==> src/rtl/seq_hit_monitor_if.sv <==
// Hit input, clear and status outputs of the hit monitor as one bundle.
// master drives hit/clr and observes status; slave is the monitor itself.
interface seq_hit_monitor_if #(
  parameter int CNT_W = 16,
  parameter int GAP_W = 8
);
  logic             hit;
  logic             clr;
  logic [CNT_W-1:0] hit_count;
  logic [GAP_W-1:0] last_gap;
  logic             gap_valid;
  logic             burst_alarm;
  logic             alarm_pulse;
  logic [1:0]       state_o;

  modport master (
    output hit, clr,
    input  hit_count, last_gap, gap_valid, burst_alarm, alarm_pulse, state_o
  );

  modport slave (
    input  hit, clr,
    output hit_count, last_gap, gap_valid, burst_alarm, alarm_pulse, state_o
  );
endinterface

==> src/rtl/seq_hit_monitor.sv <==
// Counts single-cycle detector hits, measures inter-hit gap, raises a sticky burst alarm.
// Latency 1 cycle (all outputs registered); no backpressure, every hit is sampled.
module seq_hit_monitor #(
  parameter int CNT_W   = 16,
  parameter int GAP_W   = 8,
  parameter int BURST_N = 4,
  parameter int WINDOW  = 16
) (
  input  logic             clk,
  input  logic             reset,
  seq_hit_monitor_if.slave mon
);

  generate
    if (BURST_N < 2 || BURST_N > WINDOW || WINDOW < 2) begin : g_param_check
      $error("seq_hit_monitor: illegal BURST_N/WINDOW combination");
    end
  endgenerate

  localparam int WC_W = $clog2(WINDOW);
  localparam int BC_W = $clog2(BURST_N + 1);
  localparam logic [WC_W-1:0]  WC_LAST = WC_W'(WINDOW - 1);
  localparam logic [BC_W-1:0]  BC_LAST = BC_W'(BURST_N - 1);
  localparam logic [CNT_W-1:0] CNT_MAX = '1;
  localparam logic [GAP_W-1:0] GAP_MAX = '1;

  typedef enum logic [1:0] {
    IDLE  = 2'd0,
    WIN   = 2'd1,
    ALARM = 2'd2
  } state_t;

  state_t           state, state_n;
  logic [WC_W-1:0]  wcnt, wcnt_n;
  logic [BC_W-1:0]  bcnt, bcnt_n;
  logic             alarm_rise;

  logic [CNT_W-1:0] hit_count;
  logic [GAP_W-1:0] last_gap;
  logic [GAP_W-1:0] gap_cnt;
  logic             gap_valid;
  logic             burst_alarm;
  logic             alarm_pulse;
  logic             seen;

  // hit_count only returns to zero on reset/clr, so it doubles as "first hit seen"
  assign seen = (hit_count != '0);

  always_ff @(posedge clk) begin
    if (reset || mon.clr) begin
      state <= IDLE;
      wcnt  <= '0;
      bcnt  <= '0;
    end else begin
      state <= state_n;
      wcnt  <= wcnt_n;
      bcnt  <= bcnt_n;
    end
  end

  always_comb begin
    state_n = state;
    wcnt_n  = wcnt;
    bcnt_n  = bcnt;
    case (state)
      IDLE: begin
        if (mon.hit) begin
          state_n = WIN;
          wcnt_n  = WC_W'(1);
          bcnt_n  = BC_W'(1);
        end
      end
      WIN: begin
        if (mon.hit && bcnt == BC_LAST) begin
          state_n = ALARM;
        end else if (wcnt == WC_LAST) begin
          // a hit on the closing cycle neither counts toward nor opens a window
          state_n = IDLE;
          wcnt_n  = '0;
          bcnt_n  = '0;
        end else begin
          wcnt_n = wcnt + 1'b1;
          bcnt_n = bcnt + BC_W'(mon.hit);
        end
      end
      default: begin
      end
    endcase
  end

  assign alarm_rise = (state != ALARM) && (state_n == ALARM);

  always_ff @(posedge clk) begin
    if (reset || mon.clr) begin
      hit_count   <= '0;
      last_gap    <= '0;
      gap_cnt     <= '0;
      gap_valid   <= 1'b0;
      burst_alarm <= 1'b0;
      alarm_pulse <= 1'b0;
    end else begin
      alarm_pulse <= alarm_rise;
      if (alarm_rise) begin
        burst_alarm <= 1'b1;
      end
      if (mon.hit) begin
        if (hit_count != CNT_MAX) begin
          hit_count <= hit_count + 1'b1;
        end
        gap_cnt <= GAP_W'(1);
        if (seen) begin
          last_gap  <= gap_cnt;
          gap_valid <= 1'b1;
        end
      end else if (seen && gap_cnt != GAP_MAX) begin
        gap_cnt <= gap_cnt + 1'b1;
      end
    end
  end

  assign mon.hit_count   = hit_count;
  assign mon.last_gap    = last_gap;
  assign mon.gap_valid   = gap_valid;
  assign mon.burst_alarm = burst_alarm;
  assign mon.alarm_pulse = alarm_pulse;
  assign mon.state_o     = state;

endmodule

==> src/flat_wrapper.sv <==
// flat-port wrapper written by rule: the top's interface ports become plain ports
module seq_hit_monitor_flat 
#(
  parameter int CNT_W   = 16,
  parameter int GAP_W   = 8,
  parameter int BURST_N = 4,
  parameter int WINDOW  = 16
)
  (clk, reset, mon_hit, mon_clr, mon_hit_count, mon_last_gap, mon_gap_valid, mon_burst_alarm, mon_alarm_pulse, mon_state_o);
  seq_hit_monitor_if #(.CNT_W(CNT_W), .GAP_W(GAP_W)) mon_i ();
  input  logic clk;
  input  logic reset;
  input wire logic [$bits(mon_i.hit)-1:0] mon_hit;
  input wire logic [$bits(mon_i.clr)-1:0] mon_clr;
  output wire logic [$bits(mon_i.hit_count)-1:0] mon_hit_count;
  output wire logic [$bits(mon_i.last_gap)-1:0] mon_last_gap;
  output wire logic [$bits(mon_i.gap_valid)-1:0] mon_gap_valid;
  output wire logic [$bits(mon_i.burst_alarm)-1:0] mon_burst_alarm;
  output wire logic [$bits(mon_i.alarm_pulse)-1:0] mon_alarm_pulse;
  output wire logic [$bits(mon_i.state_o)-1:0] mon_state_o;
  assign mon_i.hit = mon_hit;
  assign mon_i.clr = mon_clr;
  assign mon_hit_count = mon_i.hit_count;
  assign mon_last_gap = mon_i.last_gap;
  assign mon_gap_valid = mon_i.gap_valid;
  assign mon_burst_alarm = mon_i.burst_alarm;
  assign mon_alarm_pulse = mon_i.alarm_pulse;
  assign mon_state_o = mon_i.state_o;
  seq_hit_monitor #(.CNT_W(CNT_W), .GAP_W(GAP_W), .BURST_N(BURST_N), .WINDOW(WINDOW)) u_core (.clk(clk), .reset(reset), .mon(mon_i));
endmodule
==> config.mk <==
export PLATFORM = ihp-sg13g2
export DESIGN_NAME = seq_hit_monitor_flat
export DESIGN_NICKNAME = d
export VERILOG_FILES = /design/src/rtl/seq_hit_monitor_if.sv /design/src/rtl/seq_hit_monitor.sv /design/src/flat_wrapper.sv
export SDC_FILE = /design/constraint.sdc
export NUM_CORES = 1
export LEC_CHECK = 0
export BUFFER_PORTS_ARGS = -buffer_cell sg13g2_buf_2
export CAP_MARGIN = 20
export CORE_ASPECT_RATIO = 1.75
export CORE_UTILIZATION = 62
export CTS_CLUSTER_DIAMETER = 200
export DETAILED_ROUTE_END_ITERATION = 10
export HOLD_SLACK_MARGIN = 0.1
export PLACE_DENSITY = 0.84
export SYNTH_ARGS = -nofsm -noshare
export SYNTH_HDL_FRONTEND = slang
export SYNTH_SLANG_ARGS = --single-unit
export TNS_END_PERCENT = 20
==> constraint.sdc <==
create_clock -name clk -period 2 [get_ports clk]
set_input_delay 0.2 -clock clk [delete_from_list [all_inputs] [get_ports clk]]
set_output_delay 0.2 -clock clk [all_outputs]
set_load 0.02 [all_outputs]
==> metrics.txt, run 1 <==
classification of the worst setup path=reg2reg; max-fanout violation count=0; Setup crit end=u_core.gap_cnt[0]; Synth top area share=0.510; Final Skew=3.35 ps; Max Fclk=736 MHz; leading area contributor after synthesis=dfrbpq_1; I/O pin count=33; root buffer cell=buf_4; Seq/Total Area, Yosys=0.510; YS warnings=1; Final Hold Vio Count=0; largest net degree at the start of global routing=9; H-tree Lvls=3; worst reg2reg path startpoint=u_core.mon.hit_count[6]; worst reg2reg path depth=4; number of global-route vias before repair=2138; Critical-path top delay cell=nand4_1; Routed Antenna Nets=0; Final Max Slew Viols=0; via/cell ratio=6.21; GRT Residual Overflow=0; Worst VDD drop=approximately 2.2 mV; HP Class=in2reg; TAP cells=0; effective utilization at floorplan=0.645; Yosys reg bits=44; GP Congestion=0.467; clk sinks=44; most area-consuming cells after synthesis=dfrbpq_1, a21oi_1, o21ai_1; startpoint types=flop; Worst R2R Setup Slack=around 640 ps; initial DRC count=205; I/O Buffers=32; Reg area=0.00216 sq mm; synthesized area=0.00423 sq mm; CP arrival=1440 ps; area occupied by multi-input gates=approximately 0.0019 sq mm; CTS tree=built; placed wire-length estimate=5.82 mm; R2R Path End=u_core.gap_cnt[0]; Slew Limit Headroom=0.837; routed wl Metal3=about 2.8 mm; FP Rows=28; DIE AREA=around 0.014 sq mm; WL Metal2=4.38 mm; CTS buffer count=9; Tot GR Track Use=0.0834; P_leak=120 nW; post-route minimum period=1360 ps; cell with the most instances after synthesis=dfrbpq_1; fill cell count=roughly 300; DR WL/cell=22.1 um; Clk Latency, worst-skew pair=230 ps; status=complete, no violations; RSZ-0062 raised after global routing=no; Nets=347; Crit Path Max Fanout=8; via count=2141; Req. time, crit path=~2100 ps; initial antenna violation count=0; setup tns final=0 ps; Die W=around 97 um; DR DRC count=0; Core ar.=about 0.0066 sq mm; # hold bufs at CTS=0; MaxCap Viol Count=0; Post-Syn Instances=256; post-CTS sizing=0; Power Density=328 mW/mm^2; endpoints failing setup=0; slowest cell delay on critical path=400 ps; routed wl Metal4=372 um; worst hold margin=208 ps; die height=144 um; ratio of cells with drive above 1 in the final layout=0.136; drt pass-1 iters=4; Crit. Startpoint=u_core.mon.hit_count[6]; syn avg cell area=16.5 sq um; CTS clk-pin slew, worst paths=50 ps; Post-synth top cells=dfrbpq_1, a21oi_1, nor2_1, o21ai_1, nand3_1; Longest Clk Path Bufs=2; cell breakdown of the critical path=nor4_1, nand4_1, and3_1, a221oi_1; Most used DFF post-synth=dfrbpq_1; wire length of the first global-routing pass=13.0 mm; final wirelength=7.62 mm; Worst Tran Pin Value=between 400 and 500 ps; synth unique cells=30; Layout area overhead=17.2%; post-CTS setup buffer count=0; Worst Hold Launch=mon_hit; antenna cells=0; Tcrit/Tclk final=0.679; crit end category=flop
## state kept, by name, summed over array words and instances, names as in the netlist
signal and count:
u_core.bcnt 3, u_core.gap_cnt 8, u_core.mon.alarm_pulse 1, u_core.mon.burst_alarm 1, u_core.mon.gap_valid 1, u_core.mon.hit_count 16
u_core.mon.last_gap 8, u_core.mon.state_o 2, u_core.wcnt 4
## how the worst min path moves through the flow
stage | end | cells past startpoint
2_1_floorplan | u_core.bcnt[2] | 1
3_3_place_gp | u_core.mon.gap_valid | 2
3_5_place_dp | u_core.mon.gap_valid | 2
4_1_cts | u_core.mon.hit_count[2] | 3
5_1_grt | u_core.mon.hit_count[2] | 3
6_report | u_core.mon.hit_count[2] | 3
## cells in the final DEF, fill, tap and decap left out, types with 7 or more instances in the layout
cell / count
and2_1: 10
a21oi_1: 30
inv_1: 15
nor3_1: 9
nand3_1: 18
o21ai_1: 24
nand4_1: 9
dfrbpq_1: 44
buf_4: 9
nor2_1: 25
buf_1: 12
nor4_1: 7
nand2_1: 9
buf_2: 32
tiehi: 44
## routing by layer
metal	track usage	vias up	part of all wire
Metal2	0.235	960	0.57
Metal1	-	1099	-
Metal5	0	-	0.0037
Metal4	0.00238	3	0.049
Metal3	0.110	79	0.37
## cells by family (layout without fill, tap and decap cells)
| logic type | Yosys count | count (layout) | synth area share |
|---|---|---|---|
| buffers and inverters | 22 | 68 | 0.0408 |
| AOI/OAI and AO/OA | 61 | 61 | 0.139 |
| muxes | 6 | 6 | 0.0257 |
| and+or+nand+nor | 122 | 122 | 0.283 |
| DFF | 44 | 44 | 0.510 |
| other | 1 | 44 | 0.00172 |
## worst max-delay path, delay by kind of cell (launching register included)
family           cells  cell delay [ps]
flip-flops           1              240
AO/OA/AOI/OAI        1              150
AND/OR/NAND/NOR      3              830
## where the power goes
group | switching (mW) | internal (mW) | total, mW
sequential | 0.00410 | 1.19 | 1.20
clock | 0.198 | 0.171 | 0.370
combinational | 0.0449 | 0.0158 | 0.0608
total | 0.247 | 1.38 | 1.63
## final cells by class
cell class                 instances  share of cell area
tie                               44              0.0644
clock inverter                     4             0.00439
timing repair buffer              44              0.0761
inverter                          11              0.0121
sequential                        44               0.435
clock buffer                       9              0.0263
multi-input combinational        189               0.382
## stage by stage
stage               setup slack, ps  total power [mW]  cells  area [sq um]  utilization
floorplan                       926              1.26    299          4540            -
global placement                634              1.27    332          4810        0.733
detailed placement              637              1.27    332          4810        0.733
CTS                             625              1.64    345          4960        0.757
global route                    445              1.68    345          4960        0.757
finish                          641              1.63    345          4960        0.757
Note: power is estimated with default switching activity, not from simulation.
==> run 2: changes to the inputs <==
Settings changed: CORE_UTILIZATION 62 to 57, PLACE_DENSITY 0.84 to 0.78.
Clock period 2 ns to 1.35 ns, I/O delays scaled along.
==> metrics.txt, run 2 (same netlist as run 1, synthesis figures left out) <==
status=complete, no violations; GRT Residual Overflow=0; Placed Instances=340; Bufs and invs on worst path=1; crit end category=flop; DR DRC count=0; classification of the worst setup path=reg2reg; DR WL/cell=22.6 um; endpoints failing setup=0; Req. time, crit path=1460 ps; post-route minimum period=~1200 ps; Core ar.=0.00710 sq mm; Tot GR Track Use=0.0787; Final Max Slew Viols=0; Layout area overhead=18.7%; max-fanout violation count=0; Power Density=480 mW/mm^2; CTS buffer count=9; cell breakdown of the critical path=buf_1, and4_1, nand2_2, nor3_1, mux2_1; Largest Register=u_core.mon.hit_count; commonest cells after routing, fill and taps aside=dfrbpq_1, tiehi, buf_2; CTS clk-pin slew, worst paths=50 ps; Die W=100 um; initial DRC count=between 150 and 200; RSZ-0062 raised after global routing=no; max reg flops=16; Critical-path top delay cell=and4_1; initial antenna violation count=0; # hold bufs at CTS=0; H-tree Lvls=3; via/cell ratio=6.06; Worst VDD drop=6.42 mV; ratio of cells with drive above 1 in the final layout=0.139; largest net degree at the start of global routing=9; CP arrival=1350 ps; Routed Antenna Nets=0; Metal4 Track Usage GR=0.00415; clk sinks=44; Nets=355; Tcrit/Tclk final=0.918; startpoint types=flop; GRT Metal2 Usage=0.225; crit-path leading delay family=simple AND/OR/NAND/NOR gates; Crit Path Max Fanout=8; die height=149 um; CTS tree=built; Max Fclk=807 MHz; Clk Latency, worst-skew pair=220 ps; post-CTS sizing=0; Pwr Total=2.41 mW; gr busiest metal=Metal2; Top Registers=u_core.mon.hit_count x16, u_core.gap_cnt x8, u_core.mon.last_gap x8; FP Rows=29; TAP cells=0; via count=approximately 2100; final wirelength=about 8.0 mm; Post-Layout Cell Count=between 300 and 400; slowest cell delay on critical path=250 ps; number of global-route vias before repair=2063; P_leak=145 nW; Final Skew=roughly 3.4 ps; GP Congestion=approximately 0.46; effective utilization at floorplan=0.595; antenna cells=0; Longest Clk Path Bufs=2; DIE AREA=0.0149 sq mm; I/O Buffers=32; Final Hold Vio Count=0; wire length of the first global-routing pass=12.9 mm; drt pass-1 iters=4; post-CTS setup buffer count=0; I/O pin count=33; HP Class=in2reg; Worst Tran Pin Value=402 ps; GR Util Metal3=0.0996; Slew Limit Headroom=0.840; Worst R2R Setup Slack=110 ps; setup tns final=0 ps; placed wire-length estimate=6.17 mm; root buffer cell=buf_4; MaxCap Viol Count=0
[run 2: cell types whose count changed in the layout (fill, tap and decap cells not counted), sizes merged]
cell	delta
buf	+8
[run 2: per-stage QoR]
stage	util	instance area, sq um	setup WS [ps]	hold WS (ps)
6_report	0.707	5020	110	169
5_1_grt	0.707	5020	17.9	190
4_1_cts	0.707	5020	128	152
3_5_place_dp	0.685	4870	143	275
3_3_place_gp	0.685	4870	152	276
2_1_floorplan	-	4540	276	263
[run 2: path summary, 6_finish.rpt]
| check | to | cells after the start | from |
|---|---|---|---|
| hold / removal | u_core.mon.hit_count[2] | 3 | mon_hit |
| hold reg to reg | u_core.bcnt[2] | 1 | u_core.bcnt[2] |
| setup reg to reg | u_core.mon.hit_count[9] | 5 | u_core.mon.hit_count[0] |
| setup / recovery | u_core.mon.hit_count[9] | 5 | u_core.mon.hit_count[0] |
[run 2: area by class of cell]
type                       instances  area, sq um
sequential                        44         2160
clock inverter                     4         21.8
inverter                          11         59.9
tie                               44          319
timing repair buffer              52          439
multi-input combinational        189         1890
clock buffer                       9          131
fill                             379         2080
[run 2: report_power, final]
part	internal (mW)	switching [mW]	total (mW)
combinational	0.0250	0.0677	0.0928
clock	0.254	0.288	0.542
sequential	1.77	0.00663	1.77
total	2.05	0.363	2.41
[run 2: worst reg2reg max path: cells and delay by family (launching register included)]
| kind | cells | stage delay, ps |
|---|---|---|
| muxes | 1 | 200 |
| and+or+nand+nor | 3 | 590 |
| DFF | 1 | 190 |
| buffers and inverters | 1 | 160 |
[run 2: metal layers]
layer | share of wire | wire [um]
Metal5 | 0 | 0
Metal4 | 0.060 | 480
Metal3 | 0.36 | 2880
Metal2 | 0.58 | 4620
==> run 3: changes to the inputs <==
Settings changed: PLACE_DENSITY 0.78 to 0.84.
==> metrics.txt, run 3 (same netlist as run 1, synthesis figures left out) <==
max reg flops=16; most numerous cell on the critical path=buf_1; commonest cells after routing, fill and taps aside=dfrbpq_1, tiehi, buf_2; R2R Path End=u_core.gap_cnt[4]; Worst Tran Pin Value=388 ps; largest net degree at the start of global routing=9; HP Class=in2reg; startpoint types=flop; Core ar.=0.00710 sq mm; initial antenna violation count=0; max-fanout violation count=0; Final Max Slew Viols=0; Metal4 Track Usage GR=0.00287; Comb pwr share=0.039; Power Density=479 mW/mm^2; P_leak=151 nW; I/O Buffers=32; Largest Register=u_core.mon.hit_count; effective utilization at floorplan=0.595; clock power share=0.227; Tot GR Track Use=0.0789; Max Fclk=789 MHz; worst reg2reg path depth=6; GRT Residual Overflow=0; final wirelength=7.81 mm; CTS clk-pin slew, worst paths=50 ps; fill cell count=341; switching part of the total power=0.153; FP Rows=29; endpoints failing setup=0; setup tns final=0 ps; CTS tree=built; Top Registers=u_core.mon.hit_count x16, u_core.gap_cnt x8, u_core.mon.last_gap x8; status=complete, no violations; CP arrival=1380 ps; Critical-path top delay cell=dfrbpq_1; Nets=357; Final Skew=2.49 ps; Routed Antenna Nets=0; number of global-route vias before repair=roughly 2100; Crit Path Max Fanout=7; placed wire-length estimate=6.01 mm; slowest cell delay on critical path=260 ps; post-CTS setup buffer count=0; antenna cells=0; DR WL/cell=22.0 um; Worst Hold Launch=mon_hit; Slew Limit Headroom=0.845; Hold Crit Endpoint=u_core.mon.hit_count[2]; Final Hold Vio Count=0; drt pass-1 iters=4; RSZ-0062 raised after global routing=no; Pwr Total=about 2.4 mW; switching power total=0.369 mW; Req. time, crit path=between 1000 and 1500 ps; CTS buffer count=9; Setup WS post-layout=between 80 and 90 ps; Longest Clk Path Bufs=2; GRT Metal2 Usage=0.216; crit end category=flop; pre-CTS WS=approximately 110 ps; internal power=2.05 mW; wire length of the first global-routing pass=about 13 mm; sequential power share=0.735; clk sinks=44; root buffer cell=buf_4; I/O pin count=33; die height=between 100 and 150 um; DR DRC count=0; worst reg2reg path startpoint=u_core.mon.hit_count[3]; gr busiest metal=Metal2; via count=2169; via/cell ratio=6.11; cell breakdown of the critical path=nor4_2, nand4_1, buf_1, buf_1, nand3_1, mux2_1; H-tree Lvls=3; post-route minimum period=1270 ps; Die W=100 um; GP Congestion=around 0.47; Layout area overhead=19.3%; GR Util Metal3=0.108; # hold bufs at CTS=0; DIE AREA=0.0149 sq mm; Worst R2R Setup Slack=80 ps; classification of the worst setup path=reg2reg; Hold Crit Depth=3; ratio of cells with drive above 1 in the final layout=0.138; MaxCap Viol Count=0; TAP cells=0; initial DRC count=145; Clk Latency, worst-skew pair=between 200 and 250 ps; Tcrit/Tclk final=0.939; Worst VDD drop=4.50 mV
## run 3: worst max-delay path: cells and delay by family, from the launching register on
family | cells | cell delay [ps]
buffers and inverters | 2 | 290
AND/OR/NAND/NOR | 3 | 430
flip-flops | 1 | 260
multiplexers | 1 | 170
## run 3: routing by layer
layer	wire length (um)	vias up
Metal1	-	1117
Metal2	4530	989
Metal3	2970	61
Metal4	288	2
Metal5	16	-
## run 3: power groups by stage
stage | Combinational, mW | Sequential (mW) | Clock (mW)
global route | 0.106 | 1.77 | 0.618
finish | 0.0933 | 1.78 | 0.547
global placement | 0.0892 | 1.80 | 0
detailed placement | 0.0905 | 1.80 | 0
floorplan | 0.0656 | 1.80 | 0
CTS | 0.0908 | 1.77 | 0.569
## run 3: stage by stage
| step | utilization | std cells | hold WS (ps) | cell area [sq um] |
|---|---|---|---|---|
| floorplan | - | 299 | 263 | 4540 |
| detailed placement | 0.687 | 342 | 279 | 4880 |
| CTS | 0.709 | 355 | 158 | 5030 |
| finish | 0.710 | 355 | 169 | 5040 |
| global route | 0.710 | 355 | 161 | 5040 |
| global placement | 0.687 | 342 | 273 | 4880 |
## run 3: worst max-delay path by stage
stage	from	to	slack [ps]
detailed placement	u_core.mon.hit_count[6]	u_core.gap_cnt[4]	110
floorplan	u_core.mon.hit_count[4]	u_core.mon.hit_count[14]	280
global placement	u_core.mon.hit_count[6]	u_core.gap_cnt[4]	130
finish	u_core.mon.hit_count[3]	u_core.gap_cnt[4]	80
CTS	u_core.mon.hit_count[6]	u_core.gap_cnt[4]	80
global route	u_core.mon.hit_count[8]	u_core.mon.hit_count[14]	10
## run 3: cell type report
class | count | area, sq um | share of cell area
Clock buffer | 9 | 131 | 0.0259
Clock inverter | 4 | 21.8 | 0.00432
Inverter | 11 | 59.9 | 0.0119
Multi-Input combinational cell | 189 | 1910 | 0.378
Sequential cell | 44 | 2160 | 0.427
Tie cell | 44 | 319 | 0.0633
Timing Repair Buffer | 54 | 452 | 0.0896
## run 3: what timing repair did
action,in CTS,in global routing
gates resized for setup,0,1
hold endpoints to repair,0,0
setup endpoints to repair,0,3
